<file path="src/rtl/imm_encoder.sv">
// imm_encoder: scatters a signed immediate into RISC-V I/S/B/J instruction fields,
// flags range/alignment errors and queues {Instr, Err} in a 2-entry output FIFO.
module imm_encoder (
   input  logic        clk,
   input  logic        rst_n,
   input  logic        in_valid,
   output logic        in_ready,
   input  logic [1:0]  ImmSrc,
   input  logic [31:0] Imm,
   input  logic [31:0] Base,
   output logic        out_valid,
   input  logic        out_ready,
   output logic [31:0] Instr,
   output logic        Err,
   output logic [15:0] ErrCount
);

   localparam logic [1:0] FMT_I = 2'b00;
   localparam logic [1:0] FMT_S = 2'b01;
   localparam logic [1:0] FMT_B = 2'b10;
   localparam logic [1:0] FMT_J = 2'b11;

   function automatic logic [31:0] f_imm_mask(input logic [1:0] src);
      logic [31:0] m;
      case (src)
         FMT_I:   m = 32'hFFF0_0000;
         FMT_S:   m = 32'hFE00_0F80;
         FMT_B:   m = 32'hFE00_0F80;
         FMT_J:   m = 32'hFFFF_F000;
         default: m = 32'h0000_0000;
      endcase
      return m;
   endfunction

   function automatic logic [31:0] f_imm_field(input logic [1:0] src, input logic [31:0] imm);
      logic [31:0] f;
      case (src)
         FMT_I:   f = {imm[11:0], 20'h00000};
         FMT_S:   f = {imm[11:5], 13'h0000, imm[4:0], 7'h00};
         FMT_B:   f = {imm[12], imm[10:5], 13'h0000, imm[4:1], imm[11], 7'h00};
         FMT_J:   f = {imm[20], imm[10:1], imm[11], imm[19:12], 12'h000};
         default: f = 32'h0000_0000;
      endcase
      return f;
   endfunction

   // Upper bits must be a pure sign extension; B/J offsets must also be halfword aligned.
   function automatic logic f_imm_err(input logic [1:0] src, input logic [31:0] imm);
      logic e;
      case (src)
         FMT_I, FMT_S: e = ~((&imm[31:11]) | ~(|imm[31:11]));
         FMT_B:        e = ~((&imm[31:12]) | ~(|imm[31:12])) | imm[0];
         FMT_J:        e = ~((&imm[31:20]) | ~(|imm[31:20])) | imm[0];
         default:      e = 1'b1;
      endcase
      return e;
   endfunction

   logic [1:0]  r_count;
   logic [31:0] r_head_instr;
   logic        r_head_err;
   logic [31:0] r_tail_instr;
   logic        r_tail_err;
   logic [15:0] r_err_count;
   logic        r_in_ready;
   logic        r_out_valid;

   logic        w_push;
   logic        w_pop;
   logic [31:0] w_instr;
   logic        w_err;
   logic [1:0]  w_count_nxt;
   logic [31:0] w_head_instr_nxt;
   logic        w_head_err_nxt;
   logic [31:0] w_tail_instr_nxt;
   logic        w_tail_err_nxt;
   logic [15:0] w_err_count_nxt;

   // Handshakes and encoding of the word currently offered
   always_comb begin
      w_push  = in_valid & r_in_ready;
      w_pop   = r_out_valid & out_ready;
      w_instr = (Base & ~f_imm_mask(ImmSrc)) | f_imm_field(ImmSrc, Imm);
      w_err   = f_imm_err(ImmSrc, Imm);
   end

   // FIFO next state; the head register is the output, so it holds its value when emptied
   always_comb begin
      w_count_nxt      = r_count;
      w_head_instr_nxt = r_head_instr;
      w_head_err_nxt   = r_head_err;
      w_tail_instr_nxt = r_tail_instr;
      w_tail_err_nxt   = r_tail_err;
      case (r_count)
         2'd0: begin
            if (w_push) begin
               w_head_instr_nxt = w_instr;
               w_head_err_nxt   = w_err;
               w_count_nxt      = 2'd1;
            end else begin
               w_count_nxt = 2'd0;
            end
         end
         2'd1: begin
            if (w_push && w_pop) begin
               w_head_instr_nxt = w_instr;
               w_head_err_nxt   = w_err;
            end else if (w_push) begin
               w_tail_instr_nxt = w_instr;
               w_tail_err_nxt   = w_err;
               w_count_nxt      = 2'd2;
            end else if (w_pop) begin
               w_count_nxt = 2'd0;
            end else begin
               w_count_nxt = 2'd1;
            end
         end
         2'd2: begin
            if (w_pop) begin
               w_head_instr_nxt = r_tail_instr;
               w_head_err_nxt   = r_tail_err;
               w_count_nxt      = 2'd1;
            end else begin
               w_count_nxt = 2'd2;
            end
         end
         default: w_count_nxt = 2'd0;
      endcase
      if (w_push && w_err && (r_err_count != 16'hFFFF)) begin
         w_err_count_nxt = r_err_count + 16'd1;
      end else begin
         w_err_count_nxt = r_err_count;
      end
   end

   // State registers; handshake flags are registered copies of the next occupancy
   always_ff @(posedge clk or negedge rst_n) begin
      if (!rst_n) begin
         r_count      <= 2'd0;
         r_head_instr <= 32'h0000_0000;
         r_head_err   <= 1'b0;
         r_tail_instr <= 32'h0000_0000;
         r_tail_err   <= 1'b0;
         r_err_count  <= 16'h0000;
         r_in_ready   <= 1'b1;
         r_out_valid  <= 1'b0;
      end else begin
         r_count      <= w_count_nxt;
         r_head_instr <= w_head_instr_nxt;
         r_head_err   <= w_head_err_nxt;
         r_tail_instr <= w_tail_instr_nxt;
         r_tail_err   <= w_tail_err_nxt;
         r_err_count  <= w_err_count_nxt;
         r_in_ready   <= (w_count_nxt != 2'd2);
         r_out_valid  <= (w_count_nxt != 2'd0);
      end
   end

   assign in_ready  = r_in_ready;
   assign out_valid = r_out_valid;
   assign Instr     = r_head_instr;
   assign Err       = r_head_err;
   assign ErrCount  = r_err_count;

endmodule

</file>
<file path="config.mk">
export PLATFORM = asap7
export DESIGN_NAME = imm_encoder
export DESIGN_NICKNAME = d
export VERILOG_FILES = /design/src/rtl/imm_encoder.sv
export SDC_FILE = /design/constraint.sdc
export NUM_CORES = 1
export LEC_CHECK = 0
export BUFFER_PORTS_ARGS = -buffer_cell BUFx3_ASAP7_75t_R
export CORE_UTILIZATION = 58
export CORNER = TC
export CTS_CLUSTER_DIAMETER = 5
export DETAILED_ROUTE_END_ITERATION = 8
export GPL_TIMING_DRIVEN = 0
export HOLD_SLACK_MARGIN = 12.0
export PLACE_DENSITY = 0.86
export SLEW_MARGIN = 40
export SYNTH_ARGS = -nofsm -noshare
export SYNTH_HDL_FRONTEND = slang
export SYNTH_SLANG_ARGS = --single-unit
</file>
<file path="constraint.sdc">
# times in ps, capacitances in fF
create_clock -name clk -period 882 [get_ports clk]
set_clock_uncertainty 10 [all_clocks]
set_input_delay 44.1 -clock clk [delete_from_list [all_inputs] [get_ports clk]]
set_output_delay 44.1 -clock clk [all_outputs]
set_load 0.5 [all_outputs]
</file>
==> flow_summary.toml, run 1 <==
[cts]
ctsResizeCount = 0
post-cts-setup-buffers = 0
clk_latency_ps = 64
htree_levels = 3
root_buffer = "BUFx4"
clock_sinks = 86
cts_max_path_buffers = 2
cts_tree = "built"
cts_made_buffers = 9
clk_pin_slew_ps = 28

[critical_path]
cp_common_cell = "OR5x1"
cpLargestDelayFamily = "simple AND/OR/NAND/NOR gates"
critPathKind = "reg2reg"
max_stage_delay_ps = 82
critPathCaptureType = "register"
worstPathCellList = "OR4x1 > OR5x1 > OR5x1 > NOR2x2 > BUFx6f > OR3x1 > XNOR2x1"
critPathBufInv = 1
crit_slowest_cell = "DFFASRHQNx1"
critPathRequiredTime_ps = 917
critPathLaunchType = "register"
critPathMaxFanout = 10
cp.arrival_ps = 437

[drt]
dr.pass1.iters = 4
drc = 0
wl_um = 1480
wire_per_inst_um = 1.84
antenna_left = 0
vias_per_cell = 6.52
first_iter_violations = 178
num_vias = 5255

[floorplan]
num_rows = 39
ioPinCount = 121
die_h_um = 12.8
dieArea_sq_um = 164
start_util_pct = 59.7
core_sq_um = 113
die_x_um = 12.8

[global_routing]
grt_max_degree = 32
gr-usage-all-layers_pct = 11.5
gr-total-overflow = 0
grt_pass1_vias = 5267
grt_first_pass_wirelength_um = 2500

[final_layout]
drive_above_1_share_pct = 39.1
final_cell_area_sq_um = 88.8
n_fill_cell = 549
final_nets = 793
syn_to_final_growth_pct = 31.5
diodes = 0

[sta]
whs_ps = 13.7
slew_viol_final = 0
worst_pin_slew_ps = 148
grt_setup_unrepaired = "false"
period_share_pct = 45.5
slew_headroom_pct = 53.8
max_freq_ghz = 2.49
period_minus_slack_ps = 402
setup_violations = 0
hold_viol = 0
finalSetupTns_ps = 0

[logic_synthesis]
ys.flop_type = "DFFASRHQNx1"
synth_area_leaders = "DFFASRHQNx1, NAND2x1, AO21x1"
synth_seq_cells = 86
yosysMostFrequentCell = "DFFASRHQNx1"
synth.avg_cell_area_sq_um = 0.144
yosysTopAreaCell = "DFFASRHQNx1"
ys_seq_area_share_pct = 48.3
synth_area_sq_um = 67.5
synthTopCellsByCount = "DFFASRHQNx1, INVx1, NAND2x1"
ys_warn_count = 1
ys_types = 28
synth_top_area_share_pct = 48.3
async_flop_share_pct = 100
synthCells = 470

[flow_run]
maxCapViolCount = 0

[power_and_ir_drop]
peakVddDrop_mv = 2.91
leakage_uw = 0.0642
powerDensity_nw_per_um2 = 6170

[placement]
dp_hpwl_um = 1130
routabilityCongestion = 0.559
placed_area_sq_um = 83.9
port_buffers = 111

[hold_path]
hold_path.class = "in2reg"

[run_status]
status = "finished clean"
==> worst paths after layout <==
| check | startpoint | end | slack (ps) | cells past startpoint |
|---|---|---|---|---|
| setup / recovery | ErrCount[0]$_DFFE_PN0P_ | ErrCount[10]$_DFFE_PN0P_ | 480 | 7 |
| max in group asynchronous | rst_n | in_ready$_DFF_PN1_ | 749 | 4 |
| min in group asynchronous | rst_n | r_tail_instr[4]$_DFFE_PN0P_ | 18 | 4 |
| setup reg to reg | ErrCount[0]$_DFFE_PN0P_ | ErrCount[10]$_DFFE_PN0P_ | 480 | 7 |
| hold reg to reg | r_tail_instr[7]$_DFFE_PN0P_ | r_tail_instr[7]$_DFFE_PN0P_ | 47 | 1 |
| hold / removal | Base[23] | r_tail_instr[23]$_DFFE_PN0P_ | 14 | 4 |
==> cells by family (layout without fill, tap and decap cells) <==
logic type,Yosys count,after routing,synth area share [%]
AOI/OAI and AO/OA,137,137,21.6
and+or+nand+nor,142,142,19.3
other,1,86,0.0648
buffers and inverters,89,262,7.00
DFF,86,86,48.3
xor gates and xnor gates,15,15,3.74
==> cell usage in the layout (no fill, tap or decap), types with 6 or more instances in the layout <==
cell type / count
OA21x2: 17
NAND2x1: 48
INVx1: 63
AO21x1: 46
TIEHIx1: 86
OR2x2: 6
XNOR2x1: 8
AND3x1: 18
BUFx2: 70
BUFx4: 10
OR4x1: 15
OA211x2: 34
AOI21x1: 32
AND4x1: 6
NOR2x1: 18
DFFASRHQNx1: 86
XNOR2x2: 6
BUFx3: 110
AND2x2: 17
==> per-stage QoR <==
| step | total power, uW | utilization (%) | cells | setup slack (ps) |
|---|---|---|---|---|
| 2_1_floorplan | 400 | - | 555 | 505 |
| 3_3_place_gp | 471 | 73.5 | 744 | 485 |
| 3_5_place_dp | 477 | 74.1 | 746 | 483 |
| 4_1_cts | 548 | 78.4 | 805 | 484 |
| 5_1_grt | 568 | 78.5 | 806 | 469 |
| 6_report | 548 | 78.5 | 806 | 480 |
==> metal layers <==
layer  global-route usage [%]  wire [um]  vias to the layer above
M1                          -          -                     1988
M2                       25.6        497                     2815
M3                       24.4        761                      396
M4                       3.42        181                       56
M5                       3.11         41                        0
M6                          0          0                        0
M7                          0          0                        -
==> final cells by class <==
cell class | instances | area [sq um] | area share (%)
tie | 86 | 3.76 | 4.24
tap | 78 | 2.27 | 2.56
clock inverter | 4 | 0.350 | 0.394
inverter | 63 | 2.76 | 3.10
clock buffer | 12 | 1.37 | 1.54
multi-input combinational | 294 | 30.1 | 33.9
timing repair buffer | 157 | 13.6 | 15.3
sequential | 86 | 32.6 | 36.7
buffer | 26 | 1.97 | 2.22
==> what timing repair did <==
| item | in CTS | in global routing |
|---|---|---|
| endpoints found under the hold margin | 72 | 1 |
| hold buffers | 43 | 1 |
| endpoints found under the setup margin | 0 | 0 |
==> power by group <==
part / switching (uW) / internal, uW
Sequential: 31.3 / 186
Combinational: 125 / 135
Clock: 39.9 / 30.3
Total: 197 / 351
==> tightest hold or removal path, cell delays in order <==
cell	delay [ps]
BUFx3	14
AOI21x1	13
AND3x1	25
AOI21x1	9
==> state kept, by name, indices dropped and copies added, names as in the netlist <==
signal and cells:
in_ready 1, out_valid 1, r_tail_err 1, Err 1, Instr 32, r_count 2, r_tail_instr 32, ErrCount 16
No activity file was read; power rests on OpenSTA's default activity.
==> inputs of run 2 (changes only) <==
Settings changed: CORE_UTILIZATION 58 to 50, PLACE_DENSITY 0.86 to 0.79.
Clock period 882 ps to 330 ps, I/O delays scaled along.
==> flow_summary.toml, run 2 (same netlist as run 1, synthesis figures left out) <==
[critical_path]
critPathRequiredTime_ps = 368
critPathKind = "reg2reg"
cp.arrival_ps = 373
critPathLaunchType = "register"
reg2reg_slack_ps = -6
worstRegToRegCells = 7
r2r-end = "ErrCount[3]$_DFFE_PN0P_"
worstReg2RegStart = "ErrCount[1]$_DFFE_PN0P_"
critPathMaxFanout = 4
critPathCaptureType = "register"

[power_and_ir_drop]
peakVddDrop_mv = 5.94
seq_power_share_pct = 37.3
intPower_uw = 1000
p_sw_share_pct = 34.9
p_comb_share_pct = 50.1
leakage_uw = 0.0722
powerDensity_nw_per_um2 = 16100
clock_power_share_pct = 12.6
p_switching_uw = 537

[sta]
whs_ps = 16.2
slew_headroom_pct = 66.5
period_minus_slack_ps = 336
max_freq_ghz = 2.98
slew_viol_final = 0
finalWorstSetupSlack_ps = -5.74
worst_pin_slew_ps = 107
period_share_pct = 102
setup_violations = 10
grt_setup_unrepaired = "true"
hold_viol = 0
finalSetupTns_ps = -35.2

[cts]
htree_levels = 3
cts_max_path_buffers = 2
root_buffer = "BUFx4"
clk_pin_slew_ps = 25
clk_latency_ps = 64
clock_sinks = 86
cts_made_buffers = 9
cts_tree = "built"

[global_routing]
grt_first_pass_wirelength_um = 2580
grt_max_degree = 38
gr-usage-all-layers_pct = 10.9
grt_pass1_vias = 5467
gr-total-overflow = 0

[drt]
num_vias = 5707
vias_per_cell = 6.34
m4WireLength_um = 195
antenna_left = 0
wl_um = 1580
drc = 0
first_iter_violations = 101
wire_per_inst_um = 1.75
dr.pass1.iters = 4
m3_length_um = 785
m2Wirelength_um = 545

[final_layout]
fin_cells = 900
layout_commonest_cell = "BUFx2"
final_cell_area_sq_um = 95.7
layout_common_cells = "BUFx2, BUFx3, DFFASRHQNx1, TIEHIx1, INVx1"
diodes = 0
syn_to_final_growth_pct = 41.8
final_nets = 881
n_fill_cell = 654
drive_above_1_share_pct = 45.8

[run_status]
status = "complete, but fails checks"
violations = "setup timing"

[floorplan]
num_rows = 42
ioPinCount = 121
start_util_pct = 51.5
die_h_um = 13.6
core_sq_um = 131
die_x_um = 13.6
dieArea_sq_um = 185

[flow_run]
maxCapViolCount = 0

[placement]
port_buffers = 111
dp_hpwl_um = 1140
dp_slack_ps = -66.1
dp.cells = 752
routabilityCongestion = 0.551
placed_area_sq_um = 84.0

[hold_path]
hold_depth = 5
hold_path.class = "in2reg"
hold_path_end = "r_tail_instr[13]$_DFFE_PN0P_"
holdCritStartpoint = "Imm[13]"
==> run 2: cell count changes in the layout (fill, tap and decap cells not counted), sizes merged <==
cell and change:
INV -2, BUF +90
==> run 2: worst max-delay path by stage <==
stage                                  from                  endpoint  slack [ps]  cells past startpoint
finish              ErrCount[1]$_DFFE_PN0P_   ErrCount[3]$_DFFE_PN0P_          -6                      7
global route        ErrCount[1]$_DFFE_PN0P_  ErrCount[10]$_DFFE_PN0P_         -15                      7
CTS                 ErrCount[3]$_DFFE_PN0P_  ErrCount[12]$_DFFE_PN0P_          -6                      7
detailed placement  ErrCount[0]$_DFFE_PN0P_  ErrCount[12]$_DFFE_PN0P_         -66                      7
global placement    ErrCount[0]$_DFFE_PN0P_   ErrCount[2]$_DFFE_PN0P_         -62                      7
floorplan           ErrCount[0]$_DFFE_PN0P_   ErrCount[2]$_DFFE_PN0P_         -43                      7
==> run 2: area by class of cell <==
class	instances	area, sq um	area share, %
Multi-Input combinational cell	294	30.2	31.6
Clock inverter	2	0.146	0.152
Tie cell	86	3.76	3.93
Inverter	63	2.76	2.88
Buffer	26	1.97	2.06
Timing Repair Buffer	245	20.2	21.1
Sequential cell	86	32.6	34.1
Clock buffer	14	1.65	1.72
Tap cell	84	2.45	2.56
==> run 2: power by group through the flow <==
stage               clock network [uW]  logic, uW  registers, uW
floorplan                            0        489            579
finish                             194        771            574
global placement                     0        674            587
detailed placement                   0        687            590
global route                       207        810            581
CTS                                196        768            574
==> run 2: metrics by stage <==
step	util, %	total power [uW]
floorplan	-	1070
global placement	63.6	1260
detailed placement	64.1	1280
CTS	72.9	1540
global route	73.0	1600
finish	73.0	1540
==> run 2: worst max-delay path, cell delays in order, from the launching register on <==
cell and delay (ps):
DFFASRHQNx1 65, OR4x2 53, OR5x1 45, OR5x1 56, NOR2x2 19, BUFx3 23
OR5x1 24, XNOR2x2 24
==> run 2: per-layer routing <==
| metal | GRT usage (%) | part of all wire [%] |
|---|---|---|
| M5 | 3.27 | 3.1 |
| M2 | 24.5 | 35 |
| M6 | 0 | 0 |
| M3 | 21.8 | 50 |
| M7 | 0 | 0 |
| M4 | 3.74 | 12 |
==> run 2: timing repair <==
| action | 4_1_cts | 5_1_grt |
|---|---|---|
| hold endpoints to repair | 112 | 0 |
| hold buffers | 119 | 0 |
| pin swaps | 6 | 0 |
| setup buffers | 11 | 2 |
| gates resized for setup | 1 | 1 |
| endpoints found under the setup margin | 15 | 29 |
==> inputs of run 3 (changes only) <==
Settings changed: ABC_AREA set to 1, CORE_UTILIZATION 50 to 51.
==> flow_summary.toml, run 3 <==
[floorplan]
num_rows = 45
die_h_um = 14.2
ioPinCount = 121
start_util_pct = 51.5
die_x_um = 14.2
core_sq_um = 148
dieArea_sq_um = 203

[logic_synthesis]
ys_warn_count = 1
synthCells = 561
async_flop_share_pct = 100
yosys.area_share.adder_pct = 0
ys.flop_type = "DFFASRHQNx1"
ys_types = 33
yosysTopAreaCell = "DFFASRHQNx1"
synth.avg_cell_area_sq_um = 0.136
synth_area_leaders = "DFFASRHQNx1, AO21x1, NOR2x1"
synth_top_area_share_pct = 42.7
synthTopCellsByCount = "INVx1, DFFASRHQNx1, AO21x1"
synth-compound-area-share_pct = 22.9
synth-simple-area-share_pct = 22.2
synth_area_sq_um = 76.4
synth_seq_cells = 86
synth_comb_area_leader = "compound AO/OA/AOI/OAI gates"
yosysMostFrequentCell = "INVx1"
synth-xor-area-share_pct = 2.94
ys_seq_area_share_pct = 42.7

[critical_path]
cp.arrival_ps = 358
critPathCaptureType = "register"
r2r-end = "Instr[15]$_DFFE_PN0P_"
crit_slowest_cell = "DFFASRHQNx1"
max_stage_delay_ps = 78
critPathLaunchType = "register"
cp_common_cell = "INVx1"
critPathMaxFanout = 10
worstReg2RegStart = "r_count[1]$_DFF_PN0_"
critPathBufInv = 3
reg2reg_slack_ps = 9
cpLargestDelayFamily = "buffers and inverters"
worstPathCellList = "INVx1 > OA21x2 > AOI21x1 > INVx1 > BUFx2 > AO22x1"
critPathRequiredTime_ps = 366
critPathKind = "reg2reg"
worstRegToRegCells = 6

[drt]
num_vias = 6241
wire_per_inst_um = 1.75
wl_um = 1740
drc = 0
first_iter_violations = 127
antenna_left = 0
vias_per_cell = 6.28
dr.pass1.iters = 4

[sta]
period_share_pct = 97.4
slew_viol_final = 0
grt_setup_unrepaired = "false"
worst_pin_slew_ps = 130
hold_viol = 0
max_freq_ghz = 3.11
whs_ps = 14.3
setup_violations = 0
slew_headroom_pct = 59.3
period_minus_slack_ps = 321

[final_layout]
layout_commonest_cell = "BUFx2"
drive_above_1_share_pct = 43.1
diodes = 0
layout_common_cells = "BUFx2, BUFx3, INVx1"
final_core_util_pct = 70.2
n_fill_cell = 720
syn_to_final_growth_pct = 36.3
multi_input_area_sq_um = 36.7
seq_area_sq_um = 32.6
final_nets = 968
fin_cells = 993

[cts]
cts_max_path_buffers = 2
htree_levels = 3
clock_sinks = 86
clk_latency_ps = 65
clk_pin_slew_ps = 29
cts_tree = "built"
cts_made_buffers = 9
root_buffer = "BUFx4"

[hold_path]
hold_path.class = "in2reg"
holdCritStartpoint = "Imm[17]"
hold_depth = 5
hold_path_end = "Instr[17]$_DFFE_PN0P_"

[global_routing]
gr-usage-all-layers_pct = 10.8
grt_max_degree = 33
grt_first_pass_wirelength_um = 2820
grt_pass1_vias = 6115
gr-total-overflow = 0

[power_and_ir_drop]
peakVddDrop_mv = 4.43
leakage_uw = 0.0772
powerDensity_nw_per_um2 = 16000

[run_status]
status = "finished clean"

[flow_run]
maxCapViolCount = 0

[placement]
port_buffers = 112
dp_hpwl_um = 1240
dp.cells = 850
routabilityCongestion = 0.567
run 3: cell types whose count changed in the layout (fill, tap and decap cells not counted), moves of 11 or more:
cell / delta
OA211x2: -18
AO21x1: +32
NOR2x2: +11
AO22x1: +15
INVx1: +26
XOR2x2: +13
NOR2x1: +31
AOI21x1: -15
OR4x1: -14
run 3: worst max path at each step:
stage,from,to,cells after the start
2_1_floorplan,ErrCount[0]$_DFFE_PN0P_,ErrCount[1]$_DFFE_PN0P_,9
3_3_place_gp,ErrCount[0]$_DFFE_PN0P_,ErrCount[14]$_DFFE_PN0P_,8
3_5_place_dp,ErrCount[0]$_DFFE_PN0P_,ErrCount[1]$_DFFE_PN0P_,9
4_1_cts,r_count[0]$_DFF_PN0_,Instr[15]$_DFFE_PN0P_,7
5_1_grt,r_count[1]$_DFF_PN0_,Instr[15]$_DFFE_PN0P_,6
6_report,r_count[1]$_DFF_PN0_,Instr[15]$_DFFE_PN0P_,6
run 3: report_power, final:
group          internal, uW  switching, uW
combinational           486            420
clock                  69.1            114
sequential              502           81.1
run 3: cell families (layout without fill, tap and decap cells):
group                  count (synthesis)  in the layout
buffers and inverters                123            380
flip-flops                            86             86
AND/OR/NAND/NOR                      167            167
AO/OA/AOI/OAI                        170            170
XOR/XNOR                              14             14
other                                  1             86
run 3: stage by stage:
step	setup slack, ps	instance area [sq um]	TNS (ps)	power (uW)
finish	8.60	104	0	1670
global route	0.866	104	0	1730
CTS	1.29	104	0	1670
detailed placement	-3.00	93.2	-21.2	1420
global placement	0.778	92.5	0	1400
floorplan	18.7	80.1	0	1190
run 3: what timing repair did:
item / in CTS / in global routing
hold buffers: 123 / 0
gates resized for setup: 0 / 0
endpoints found under the hold margin: 125 / 0
setup endpoints to repair: 13 / 46
setup buffers: 1 / 3
gates cloned: 0 / 0
run 3: metal layers:
layer | vias up | share of wire [%] | GRT usage [%] | routed length (um)
M1 | 2384 | - | - | -
M2 | 3307 | 33 | 23.5 | 576
M3 | 483 | 50 | 22.9 | 874
M4 | 67 | 13 | 2.82 | 222
M5 | 0 | 4.0 | 3.48 | 69
M6 | 0 | 0 | 0 | 0
M7 | - | 0 | 0 | 0
run 3: tightest hold or removal path, delay by kind of cell:
kind / cells / cell delay (ps)
and+or+nand+nor: 1 / 16
buffers and inverters: 1 / 16
AOI/OAI and AO/OA: 3 / 57
run 3: area by class of cell:
class | count | area share, %
repair buffers | 241 | 19.0
tie cells | 86 | 3.61
plain buffers | 28 | 2.55
flip-flops and latches | 86 | 31.3
clock inverters | 6 | 0.532
well taps | 90 | 2.52
multi-input cells | 351 | 35.3
inverters | 95 | 4.17
clock buffers | 10 | 1.05
